<file path="config.mk">
export PLATFORM = asap7
export DESIGN_NAME = tdc_stamp_fifo_flat
export DESIGN_NICKNAME = d
export VERILOG_FILES = /design/src/rtl/tdc_stamp_fifo_if.sv /design/src/rtl/tdc_stamp_fifo.sv /design/src/flat_wrapper.sv
export SDC_FILE = /design/constraint.sdc
export NUM_CORES = 1
export LEC_CHECK = 0
export BUFFER_PORTS_ARGS = -buffer_cell BUFx2_ASAP7_75t_R
export CAP_MARGIN = 20
export CORE_MARGIN = 1.5
export CORE_UTILIZATION = 40
export CORNER = BC
export DETAILED_ROUTE_END_ITERATION = 10
export PLACE_DENSITY_LB_ADDON = 0.08
export SETUP_SLACK_MARGIN = 30.0
export SYNTH_ARGS = -nofsm -noshare
export SYNTH_HDL_FRONTEND = slang
export SYNTH_SLANG_ARGS = --single-unit
</file>
<file path="constraint.sdc">
# times in ps, capacitances in fF
create_clock -name i_clk -period 600 [get_ports i_clk]
set_input_delay 150 -clock i_clk [delete_from_list [all_inputs] [get_ports i_clk]]
set_output_delay 150 -clock i_clk [all_outputs]
set_load 2 [all_outputs]
</file>
<file path="src/rtl/tdc_stamp_fifo_if.sv">
// Hit input, FWFT readout handshake and status signals of the timestamp FIFO.
interface tdc_stamp_fifo_if #(
    parameter int FINE_WIDTH   = 16,
    parameter int COARSE_WIDTH = 16,
    parameter int FIFO_DEPTH   = 16,
    parameter int DROP_WIDTH   = 16
);
    localparam int WORD_W = 1 + COARSE_WIDTH + FINE_WIDTH;
    localparam int LVL_W  = $clog2(FIFO_DEPTH) + 1;

    logic                  i_enable;
    logic                  i_fine_valid;
    logic [FINE_WIDTH-1:0] i_fine_code;
    logic [WORD_W-1:0]     o_tdata;
    logic                  o_tvalid;
    logic                  i_tready;
    logic [LVL_W-1:0]      o_fifo_level;
    logic [DROP_WIDTH-1:0] o_drop_cnt;
    logic                  o_marker_lost;

    modport master (
        input  i_enable, i_fine_valid, i_fine_code, i_tready,
        output o_tdata, o_tvalid, o_fifo_level, o_drop_cnt, o_marker_lost
    );

    modport slave (
        output i_enable, i_fine_valid, i_fine_code, i_tready,
        input  o_tdata, o_tvalid, o_fifo_level, o_drop_cnt, o_marker_lost
    );
endinterface

</file>
<file path="src/rtl/tdc_stamp_fifo.sv">
// Extends fine codes with a coarse cycle count, inserts rollover markers and
// buffers the resulting timestamps in a first-word-fall-through FIFO.
module tdc_stamp_fifo #(
    parameter int FINE_WIDTH   = 16,
    parameter int COARSE_WIDTH = 16,
    parameter int FIFO_DEPTH   = 16,
    parameter int DROP_WIDTH   = 16
) (
    input  logic              i_clk,
    input  logic              i_reset,
    tdc_stamp_fifo_if.master  bus
);
    localparam int          WORD_W   = 1 + COARSE_WIDTH + FINE_WIDTH;
    localparam int          AW       = $clog2(FIFO_DEPTH);
    localparam logic [AW:0] FULL_LVL = (AW + 1)'(FIFO_DEPTH);

    function automatic logic [DROP_WIDTH-1:0] sat_inc(input logic [DROP_WIDTH-1:0] v);
        return (&v) ? v : v + 1'b1;
    endfunction

    logic [COARSE_WIDTH-1:0] coarse_p0;
    logic [FINE_WIDTH-1:0]   seq_p0;
    logic                    pending_p0;
    logic                    lost;
    logic                    wrap;

    logic                    vld_p1;
    logic [WORD_W-1:0]       hit_word_p1;

    logic [WORD_W-1:0]       mem [FIFO_DEPTH];
    logic [AW-1:0]           wr_ptr;
    logic [AW-1:0]           rd_ptr;
    logic [AW:0]             level;
    logic [DROP_WIDTH-1:0]   drop_cnt;

    logic                    full;
    logic                    pop;
    logic                    wr_marker;
    logic                    wr_en;
    logic [WORD_W-1:0]       wr_word;

    // Stage p0: coarse time base and rollover marker bookkeeping
    assign wrap = bus.i_enable & (&coarse_p0);

    always_ff @(posedge i_clk) begin
        if (i_reset) begin
            coarse_p0  <= '0;
            seq_p0     <= '0;
            pending_p0 <= 1'b0;
            lost       <= 1'b0;
        end else if (!bus.i_enable) begin
            coarse_p0  <= '0;
            seq_p0     <= '0;
            pending_p0 <= 1'b0;
        end else begin
            coarse_p0 <= coarse_p0 + 1'b1;
            if (wrap) begin
                // An unwritten marker is overtaken; the pending one takes the new sequence number.
                seq_p0     <= seq_p0 + 1'b1;
                pending_p0 <= 1'b1;
                if (pending_p0 && !wr_marker)
                    lost <= 1'b1;
            end else if (wr_marker) begin
                pending_p0 <= 1'b0;
            end
        end
    end

    // Stage p1: registered hit word awaiting its FIFO write
    always_ff @(posedge i_clk) begin
        if (i_reset)
            vld_p1 <= 1'b0;
        else
            vld_p1 <= bus.i_enable & bus.i_fine_valid;
    end

    always_ff @(posedge i_clk) begin
        if (bus.i_enable && bus.i_fine_valid)
            hit_word_p1 <= {1'b0, coarse_p0, bus.i_fine_code};
    end

    // Stage p2: write arbitration and FIFO storage; fullness ignores a same-cycle pop
    assign full      = (level == FULL_LVL);
    assign pop       = (level != '0) & bus.i_tready;
    assign wr_marker = ~vld_p1 & pending_p0 & ~full;
    assign wr_en     = (vld_p1 & ~full) | wr_marker;
    assign wr_word   = vld_p1 ? hit_word_p1 : {1'b1, {COARSE_WIDTH{1'b0}}, seq_p0};

    always_ff @(posedge i_clk) begin
        if (wr_en)
            mem[wr_ptr] <= wr_word;
    end

    always_ff @(posedge i_clk) begin
        if (i_reset) begin
            wr_ptr <= '0;
            rd_ptr <= '0;
            level  <= '0;
        end else begin
            if (wr_en)
                wr_ptr <= wr_ptr + 1'b1;
            if (pop)
                rd_ptr <= rd_ptr + 1'b1;
            case ({wr_en, pop})
                2'b10:   level <= level + 1'b1;
                2'b01:   level <= level - 1'b1;
                default: level <= level;
            endcase
        end
    end

    always_ff @(posedge i_clk) begin
        if (i_reset)
            drop_cnt <= '0;
        else if (vld_p1 && full)
            drop_cnt <= sat_inc(drop_cnt);
    end

    assign bus.o_tvalid      = (level != '0);
    assign bus.o_tdata       = bus.o_tvalid ? mem[rd_ptr] : '0;
    assign bus.o_fifo_level  = level;
    assign bus.o_drop_cnt    = drop_cnt;
    assign bus.o_marker_lost = lost;
endmodule

</file>
<file path="src/flat_wrapper.sv">
// flat-port wrapper written by rule: the top's interface ports become plain ports
module tdc_stamp_fifo_flat 
#(
    parameter int FINE_WIDTH   = 16,
    parameter int COARSE_WIDTH = 16,
    parameter int FIFO_DEPTH   = 16,
    parameter int DROP_WIDTH   = 16
)
  (i_clk, i_reset, bus_i_enable, bus_i_fine_valid, bus_i_fine_code, bus_i_tready, bus_o_tdata, bus_o_tvalid, bus_o_fifo_level, bus_o_drop_cnt, bus_o_marker_lost);
  tdc_stamp_fifo_if #(.FINE_WIDTH(FINE_WIDTH), .COARSE_WIDTH(COARSE_WIDTH), .FIFO_DEPTH(FIFO_DEPTH), .DROP_WIDTH(DROP_WIDTH)) bus_i ();
  input  logic i_clk;
  input  logic i_reset;
  input wire logic [$bits(bus_i.i_enable)-1:0] bus_i_enable;
  input wire logic [$bits(bus_i.i_fine_valid)-1:0] bus_i_fine_valid;
  input wire logic [$bits(bus_i.i_fine_code)-1:0] bus_i_fine_code;
  input wire logic [$bits(bus_i.i_tready)-1:0] bus_i_tready;
  output wire logic [$bits(bus_i.o_tdata)-1:0] bus_o_tdata;
  output wire logic [$bits(bus_i.o_tvalid)-1:0] bus_o_tvalid;
  output wire logic [$bits(bus_i.o_fifo_level)-1:0] bus_o_fifo_level;
  output wire logic [$bits(bus_i.o_drop_cnt)-1:0] bus_o_drop_cnt;
  output wire logic [$bits(bus_i.o_marker_lost)-1:0] bus_o_marker_lost;
  assign bus_i.i_enable = bus_i_enable;
  assign bus_i.i_fine_valid = bus_i_fine_valid;
  assign bus_i.i_fine_code = bus_i_fine_code;
  assign bus_i.i_tready = bus_i_tready;
  assign bus_o_tdata = bus_i.o_tdata;
  assign bus_o_tvalid = bus_i.o_tvalid;
  assign bus_o_fifo_level = bus_i.o_fifo_level;
  assign bus_o_drop_cnt = bus_i.o_drop_cnt;
  assign bus_o_marker_lost = bus_i.o_marker_lost;
  tdc_stamp_fifo #(.FINE_WIDTH(FINE_WIDTH), .COARSE_WIDTH(COARSE_WIDTH), .FIFO_DEPTH(FIFO_DEPTH), .DROP_WIDTH(DROP_WIDTH)) u_core (.i_clk(i_clk), .i_reset(i_reset), .bus(bus_i));
endmodule
</file>
==> results of run 1 <==
cells in the mapped netlist, drive strengths merged (6+ instances only):
master / count
DFFHQN: 628
AND2: 17
OR2: 14
NAND2: 831
INV: 315
AO21: 26
OAI21: 18
OA21: 588
AOI211: 6
AOI21: 19
BUF: 290
XOR2: 12
NOR2: 24
OR3: 170
OA211: 275
AND3: 133
OR4: 18
OR5: 9
sequential cells by signal, indices dropped and copies added, names as in the netlist, named ones only:
register / cells
u_core.bus.o_fifo_level: 5
u_core.bus.o_marker_lost: 1
u_core.rd_ptr: 4
u_core.mem: 528
u_core.bus.o_drop_cnt: 16
u_core.hit_word_p1: 32
u_core.coarse_p0: 16
u_core.pending_p0: 1
u_core.wr_ptr: 4
u_core.vld_p1: 1
u_core.seq_p0: 16
layer usage:
layer	share of wire	wire [µm]	track usage	vias to the layer above
M7	0	0	0	-
M6	0	0	0	0
M5	0.014	136	0.0109	0
M4	0.068	677	0.0171	123
M3	0.47	4660	0.180	1245
M2	0.45	4490	0.235	16390
M1	-	-	-	10992
cell usage in the layout (no fill, tap or decap), drive strengths merged, types with 3 or more instances in the layout:
cell and instances:
AND2 17, AND3 133, AND4 3, AO21 26, AOI21 19, AOI211 6, BUF 179, DFFHQN 628
INV 320, NAND2 831, NOR2 24, NOR3 3, OA21 588, OA211 275, OAI21 18, OR2 14
OR3 170, OR4 18, OR5 9, XOR2 12
kinds of logic after synthesis:
| group | count (synthesis) |
|---|---|
| compound gates | 939 |
| flops | 628 |
| fa+ha+maj | 1 |
| xor+xnor | 14 |
| buf+inv | 605 |
| simple gates | 1224 |
how the worst max path moves through the flow:
stage               start              to  cells past startpoint
detailed placement   flop  bus_o_tdata[2]                      6
floorplan            flop  bus_o_tdata[0]                      7
finish               flop  bus_o_tdata[2]                      6
global route         flop  bus_o_tdata[2]                      6
CTS                  flop  bus_o_tdata[2]                      6
global placement     flop  bus_o_tdata[2]                      6
through the flow:
step | total power (µW) | area [µm²] | setup slack, ps | std cells | hold WS, ps
2_1_floorplan | 2970 | 431 | 261 | 3411 | 35.6
3_3_place_gp | 3190 | 428 | 143 | 3542 | 36.7
3_5_place_dp | 3190 | 428 | 146 | 3542 | 36.9
4_1_cts | 4490 | 444 | 61.3 | 3608 | 37.1
5_1_grt | 4600 | 444 | 42.0 | 3608 | 37.7
6_report | 4460 | 444 | 58.2 | 3608 | 36.9
worst max-delay path, cell delays in order (launching register included):
cell and delay [ps]:
DFFHQNx2 74, INVx2 84, BUFx3 54, OR3x1 28
AND3x1 13, OA21x2 19, BUFx2 17
power by group:
part	switching, µW	internal [µW]	total, µW	leakage [µW]
registers	88.8	1730	1820	0.0835
clock network	591	746	1340	0.0161
logic	552	752	1300	0.214
total	1230	3230	4460	0.313
final cells by class:
class	count	area [µm²]	share of cell area
sequential	628	183	0.412
timing repair buffer	118	10.1	0.0227
clock inverter	5	0.583	0.00131
multi-input combinational	2178	212	0.477
inverter	315	13.8	0.0311
tap	303	8.84	0.0199
clock buffer	61	15.8	0.0357
==> impl_metrics.yaml, run 1 <==
synth:
  yosys.area_share.xor_xnor: 0.00521
  synth_cell_type_count: 34
  synth_top_area_cell: "DFFHQNx1"
  synth_top_area_share: 0.425
  synthFlopType: "DFFHQNx1"
  yosys_register_bits: 628
  synth_warnings: 1
  synth_fp_nets: 3433
  syn_area_um2: 431
  synthSimpleGateAreaFrac: 0.251
  syn_inst: 3411
  synthAdderAreaFrac: 0.000474
  synth_compound_area_frac: 0.235
  synth_area_leaders: "DFFHQNx1 42%, NAND2x1 17%, OA21x2 14%"
  synthArstFlopShare: 0
  ys_seq_area_frac: 0.425
  synth_comb_area_leader: "simple AND/OR/NAND/NOR gates"
  avgSynthCellArea_um2: 0.126
sta:
  clock.fmax_mhz: 1850
  finalHoldViolations: 0
  fin_skew_ps: 8.59
  tns_ps: 0
  post-route-period-util: 0.903
  max_slew_margin: 0.131
  tightest_slew_ps: 278
  rsz0062_at_grt: "false"
  fin_crit_ps: 542
  slew_viol_final: 0
  setup_viol: 0
worst_hold_path:
  hold_depth: 1
  min_from: "u_core.hit_word_p1[27]$_DFFE_PP_"
  min_to: "u_core.hit_word_p1[27]$_DFFE_PP_"
  hold_path_class: "flop to flop"
power_and_ir_drop:
  powerDensity_mw_per_mm2: 10000
  vdd_ir_drop_max_v: 0.00462
  p_leak_uw: 0.313
die:
  die-width_um: 35.8
  core_area_mm2: 0.00107
  num_rows: 121
  die_h_um: 35.8
  io-pin-count: 77
  initial_utilization: 0.403
  die_area_mm2: 0.00128
global_routing:
  grt_use_total: 0.0911
  grt_start_max_net_pins: 133
  grt_pass1_wl_mm: 14.8
  grt_pass1_vias: 25263
  overflow: 0
worst_setup_path:
  start_kind: "flop"
  ff2ff_path_depth: 5
  worstReg2RegEnd: "u_core.mem[12][0]$_DFFE_PP_"
  cp_max_fo: 45
  crit_arrival_ps: 392
  reg2reg_from: "u_core.vld_p1$_SDFF_PP0_"
  worstPathRequired_ps: 450
  crit_type: "flop to output pin"
  cp-end-kind: "output pin"
  r2r_setup_slack_ps: 205
cts:
  path_clk_slew_ps: 13
  clk-insertion-delay-late_ps: 76
  h-tree-depth: 2
  cts-buffers-inserted: 36
  tritoncts: "done"
  ctsResizeCount: 0
  cts_setup_buffers: 0
  clockBufferDepth: 3
  cts_hold_buf: 0
  numClockSinks: 628
  clockRootBuffer: "BUFx8"
route:
  num_vias: 28750
  drc: 0
  antenna_left: 0
  viasPerCell: 7.97
  wl_mm: 9.96
  wl_per_cell_um: 2.76
  first_iter_violations: 653
  dr.pass1.iters: 4
layout:
  nets: 3299
  final_util: 0.415
  nFillCells: 5157
  diodes: 0
  layout-drive-gt1-share: 0.339
  areaGrowthSynthToFinish_pct: 3.03
place:
  place_congestion: 0.544
  io_buffers: 76
  post-dp-hpwl_mm: 5.60
outcome:
  status: "finished clean"
run:
  cap_violations: 0
No activity file was read; power rests on OpenSTA's default activity.
==> run 2: changes to the inputs <==
--- a/config.mk
+++ b/config.mk
@@ -10,9 +10,12 @@
 export CORE_MARGIN = 1.5
 export CORE_UTILIZATION = 40
 export CORNER = BC
+export CTS_BUF_LIST = BUFx8_ASAP7_75t_R
 export DETAILED_ROUTE_END_ITERATION = 10
 export PLACE_DENSITY_LB_ADDON = 0.08
+export RECOVER_POWER = 50
 export SETUP_SLACK_MARGIN = 30.0
+export SKIP_CTS_REPAIR_TIMING = 1
 export SYNTH_ARGS = -nofsm -noshare
 export SYNTH_HDL_FRONTEND = slang
 export SYNTH_SLANG_ARGS = --single-unit
==> run 2 against run 1 <==
  * The flow now finishes with violations (capacitance limit, slew limit)
  * Critical endpoint is now bus_o_tdata[17]
  * Final cell count grew 1.9%
  * First-iteration DRC count grew 0.15%
  * Routed wire length grew 0.96%
  * Count of clock-buffer cells in the layout grew 37
  * Flip-flop and latch count is the same
==> impl_metrics.yaml, run 2 (synthesis results as in run 1) <==
route:
  m2_length_mm: 4.55
  viasPerCell: 7.90
  wl_m4_um: 663
  drc: 0
  first_iter_violations: 654
  antenna_left: 0
  dr.pass1.iters: 4
  routed-wl-m3_mm: 4.65
  wl_mm: 10.1
  wl_per_cell_um: 2.74
  num_vias: 29017
layout:
  layout_commonest_cell: "NAND2x1"
  top_register: "u_core.mem"
  areaGrowthSynthToFinish_pct: 3.44
  layout-drive-gt1-share: 0.338
  diodes: 0
  final_cell_mix: "831 x NAND2x1, 625 x DFFHQNx1, 588 x OA21x2"
  seq_area_um2: 183
  multi_input_area_um2: 212
  nets: 3339
  largest_reg_flops: 528
  reg_top3: "u_core.mem: 528 flops, u_core.hit_word_p1: 32 flops"
  nFillCells: 5226
place:
  post-place-ws_ps: 146
  place_congestion: 0.544
  io_buffers: 76
  post-dp-hpwl_mm: 5.60
worst_hold_path:
  min_from: "u_core.hit_word_p1[27]$_DFFE_PP_"
  hold_depth: 1
  min_to: "u_core.hit_word_p1[27]$_DFFE_PP_"
  hold_path_class: "flop to flop"
sta:
  post-route-period-util: 0.894
  tightest_slew_ps: 436
  max_slew_margin: -0.362
  clock.fmax_mhz: 1860
  hold_slack_ps: 37.1
  finalHoldViolations: 0
  slew_viol_final: 459
  fin_crit_ps: 537
  fin_ws_ps: 63.4
  tns_ps: 0
  setup_viol: 0
  fin_skew_ps: 5.42
  rsz0062_at_grt: "false"
die:
  die_area_mm2: 0.00128
  io-pin-count: 77
  die-width_um: 35.8
  core_area_mm2: 0.00107
  initial_utilization: 0.403
  die_h_um: 35.8
  num_rows: 121
cts:
  clockBufferDepth: 3
  clockRootBuffer: "BUFx8"
  path_clk_slew_ps: 12
  cts-buffers-inserted: 76
  tritoncts: "done"
  numClockSinks: 628
  h-tree-depth: 3
  clk-insertion-delay-late_ps: 72
global_routing:
  grt_pass1_vias: 25640
  grt_pass1_wl_mm: 14.9
  grt_use_total: 0.0924
  grt_start_max_net_pins: 133
  overflow: 0
run:
  cap_violations: 10
power_and_ir_drop:
  powerDensity_mw_per_mm2: 10000
  p_leak_uw: 0.311
  finalPower_uw: 4460
  vdd_ir_drop_max_v: 0.00317
worst_setup_path:
  critPathTopFamily: "buffers and inverters"
  critical_path.cell_chain: "INVx2 > BUFx3 > OR3x1 > AND3x1 > OA21x2 > BUFx2"
  slowest_stage: "INVx2"
  r2r_setup_slack_ps: 92
  ff2ff_path_depth: 5
  worstReg2RegEnd: "u_core.mem[12][31]$_DFFE_PP_"
  worstPathRequired_ps: 450
  critPathMaxStageDelay_ps: 83
  crit_type: "flop to output pin"
  worst-path-buf-inv: 3
  cp_max_fo: 45
  reg2reg_from: "u_core.vld_p1$_SDFF_PP0_"
  start_kind: "flop"
  crit_arrival_ps: 387
  cp-end-kind: "output pin"
outcome:
  violations: "capacitance limit, slew limit"
  status: "finished with violations"
run 2: cell types whose count changed in the layout (fill, tap and decap cells not counted), sizes merged:
cell and delta:
INV +30, BUF +37
run 2: worst reg2reg max path, stage by stage, from the launching register on:
cell and delay, ps:
DFFHQNx1 111, AO221x1 63, OR4x1 151, BUFx3 117, NAND2x1 38, OA21x2 18
run 2: worst max-delay path by stage:
stage,to,slack (ps),from,cells past startpoint
floorplan,bus_o_tdata[0],261,flop,7
global placement,bus_o_tdata[2],143,flop,6
detailed placement,bus_o_tdata[2],146,flop,6
CTS,bus_o_tdata[2],64,flop,6
global route,bus_o_tdata[17],44,flop,6
finish,bus_o_tdata[17],63,flop,6
run 2: through the flow:
step / instance area (µm²) / std cells / utilization
floorplan: 431 / 3411 / -
global placement: 428 / 3542 / 0.399
detailed placement: 428 / 3542 / 0.399
CTS: 446 / 3675 / 0.417
global route: 446 / 3675 / 0.416
finish: 446 / 3675 / 0.416
run 2: final cells by class:
type,count,share of cell area
repair buffers,118,0.0219
clock inverters,35,0.00356
inverters,315,0.0310
well taps,303,0.0198
multi-input cells,2178,0.474
flip-flops and latches,628,0.411
clock buffers,98,0.0385
run 2: layer usage:
layer,share of wire,up-vias,global-route usage
M1,-,11099,-
M2,0.45,16477,0.236
M3,0.46,1267,0.180
M4,0.066,174,0.0196
M5,0.019,0,0.0140
M6,0,0,0
M7,0,-,0
run 2: power by group:
group	switching, µW	total (µW)	internal [µW]
clock network	583	1330	746
registers	88.7	1830	1740
logic	553	1310	756
total	1220	4460	3240
==> run 3: changes to the inputs <==
--- a/config.mk
+++ b/config.mk
@@ -5,6 +5,7 @@
 export SDC_FILE = /design/constraint.sdc
 export NUM_CORES = 1
 export LEC_CHECK = 0
+export ABC_AREA = 1
 export BUFFER_PORTS_ARGS = -buffer_cell BUFx2_ASAP7_75t_R
 export CAP_MARGIN = 20
 export CORE_MARGIN = 1.5
==> run 3 against run 2 <==
  * The flow still finishes with violations (capacitance limit, slew limit)
  * Clock power barely moved
  * Via count down 0.78%
  * Worst hold slack worse by 0.46 ps
  * Critical path type unchanged
  * Critical endpoint is now bus_o_tdata[26]
==> impl_metrics.yaml, run 3 <==
route:
  wl_per_cell_um: 2.88
  dr.pass1.iters: 4
  routed-wl-m3_mm: 4.61
  wl_mm: 10.2
  drc: 0
  viasPerCell: 8.17
  wl_m4_um: 793
  antenna_left: 0
  m2_length_mm: 4.59
  first_iter_violations: 545
  num_vias: 28792
layout:
  largest_reg_flops: 528
  fin_area_um2: 437
  diodes: 0
  layout-drive-gt1-share: 0.267
  final_cells: 3522
  layout_commonest_cell: "AO21x1"
  nets: 3192
  top_register: "u_core.mem"
  areaGrowthSynthToFinish_pct: 3.36
  reg_top3: "u_core.mem: 528 flops, u_core.hit_word_p1: 32 flops"
  final_cell_mix: "761 x AO21x1, 624 x DFFHQNx1, 594 x NAND2x1"
cts:
  clockRootBuffer: "BUFx8"
  clockBufferDepth: 3
  numClockSinks: 628
  cts-buffers-inserted: 77
  tritoncts: "done"
  h-tree-depth: 3
  clk-insertion-delay-late_ps: 70
  path_clk_slew_ps: 11
sta:
  fin_crit_ps: 579
  tightest_slew_ps: 448
  clock.fmax_mhz: 1730
  hold_slack_ps: 36.6
  slew_viol_final: 692
  setup_viol: 0
  fin_skew_ps: 5.09
  max_slew_margin: -0.401
  rsz0062_at_grt: "false"
  finalHoldViolations: 0
  post-route-period-util: 0.965
  tns_ps: 0
synth:
  yosys_register_bits: 628
  synth_fp_nets: 3272
  synthFlopType: "DFFHQNx1"
  synth_cell_type_count: 32
  synthArstFlopShare: 0
  synth_area_leaders: "DFFHQNx1 43%, AO21x1 16%, OA21x2 13%"
  ys_seq_area_frac: 0.433
  yosysMostFrequentCell: "AO21x1"
  synth_top_area_cell: "DFFHQNx1"
  avgSynthCellArea_um2: 0.130
  synth_common_cells: "761 x AO21x1, 628 x DFFHQNx1, 588 x NAND2x1, 553 x OA21x2, 220 x BUFx2"
  synth_warnings: 1
  syn_area_um2: 423
  synth_top_area_share: 0.433
  syn_inst: 3250
worst_setup_path:
  cp_common_cell: "AO21x1"
  slowest_stage: "DFFHQNx3"
  critical_path.cell_chain: "BUFx6f > AO21x1 > AO21x1 > AND2x2 > AO21x1 > AO21x1 > AOI21x1 > BUFx2"
  crit_arrival_ps: 429
  r2r_setup_slack_ps: 112
  start_kind: "flop"
  critPathMaxStageDelay_ps: 68
  cp-endpoint: "bus_o_tdata[26]"
  cp_max_fo: 101
  worst-path-buf-inv: 2
  worstPathRequired_ps: 450
  crit_type: "flop to output pin"
  critPathTopFamily: "compound AO/OA/AOI/OAI gates"
  cp-end-kind: "output pin"
  cp_num_cells: 8
  worstReg2RegEnd: "u_core.mem[3][0]$_DFFE_PP_"
  reg2reg_from: "u_core.bus.o_fifo_level[3]$_SDFFE_PP0P_"
  ff2ff_path_depth: 9
die:
  die-width_um: 35.5
  core_area_mm2: 0.00104
  io-pin-count: 77
  initial_utilization: 0.405
  die_area_mm2: 0.00126
  num_rows: 119
  die_h_um: 35.5
place:
  io_buffers: 76
  place_inst: 3389
  postPlaceCellArea_um2: 420
  post-dp-hpwl_mm: 5.56
  place_congestion: 0.534
worst_hold_path:
  min_from: "u_core.bus.o_drop_cnt[15]$_SDFFE_PP0P_"
  hold_depth: 1
  hold_path_class: "flop to flop"
global_routing:
  grt_start_max_net_pins: 102
  grt_pass1_wl_mm: 15.1
  overflow: 0
  grt_use_total: 0.0939
  grt_pass1_vias: 25748
power_and_ir_drop:
  p_comb_frac: 0.303
  swShare: 0.296
  p_leak_uw: 0.296
  p_seq_frac: 0.408
  powerDensity_mw_per_mm2: 10500
  vdd_ir_drop_max_v: 0.00362
  clkPwrFrac: 0.288
  power.switching_uw: 1360
  internal_power_uw: 3220
outcome:
  status: "finished with violations"
  violations: "capacitance limit, slew limit"
run:
  cap_violations: 14
[run 3: layer usage]
layer  global-route usage  vias to the layer above  share of wire
M6                      0                        0              0
M2                  0.244                    16459           0.45
M7                      0                        -              0
M5                 0.0146                        0          0.016
M3                  0.181                     1412           0.45
M1                      -                    10738              -
M4                 0.0188                      183          0.078
[run 3: cell families (layout without fill, tap and decap cells)]
kind of cell | Yosys count | count (layout) | synth area share
AOI/OAI and AO/OA | 1399 | 1399 | 0.315
xor gates and xnor gates | 25 | 25 | 0.00952
adders and majority gates | 1 | 1 | 0.000483
buffers and inverters | 371 | 345 | 0.0627
DFF | 628 | 628 | 0.433
and+or+nand+nor | 826 | 826 | 0.179
[run 3: power groups by stage]
stage	sequential (µW)	clock, µW	combinational, µW
after floorplan	1900	0	1160
after global placement	1920	0	1390
after detailed placement	1920	0	1400
after CTS	1870	1340	1400
after global routing	1880	1390	1460
final	1870	1320	1390
[run 3: layout make-up]
type / count / area, µm²
Fill cell: 5050 / 606
Multi-Input combinational cell: 2251 / 212
Inverter: 89 / 3.98
Clock buffer: 97 / 17.0
Sequential cell: 628 / 183
Clock inverter: 36 / 1.60
Tap cell: 298 / 8.69
Timing Repair Buffer: 123 / 10.1
[run 3: worst reg2reg max path, delay by kind of cell (launching register included)]
| family | cells | stage delay (ps) |
|---|---|---|
| compound gates | 2 | 58 |
| flops | 1 | 52 |
| buf+inv | 2 | 109 |
| simple gates | 5 | 259 |
[run 3: per-stage QoR]
step           utilization  total power, µW  setup WS, ps
2_1_floorplan            -             3060           262
3_3_place_gp         0.403             3310           141
3_5_place_dp         0.403             3320           140
4_1_cts              0.421             4610          57.9
5_1_grt              0.419             4720          32.2
6_report             0.419             4580          21.0
[run 3: how the worst min path moves through the flow]
stage / to / slack [ps]
2_1_floorplan: u_core.bus.o_drop_cnt[15]$_SDFFE_PP0P_ / 35
3_3_place_gp: u_core.bus.o_drop_cnt[15]$_SDFFE_PP0P_ / 37
3_5_place_dp: u_core.bus.o_drop_cnt[15]$_SDFFE_PP0P_ / 37
4_1_cts: u_core.bus.o_drop_cnt[15]$_SDFFE_PP0P_ / 37
5_1_grt: u_core.bus.o_drop_cnt[15]$_SDFFE_PP0P_ / 37
6_report: u_core.bus.o_drop_cnt[15]$_SDFFE_PP0P_ / 37
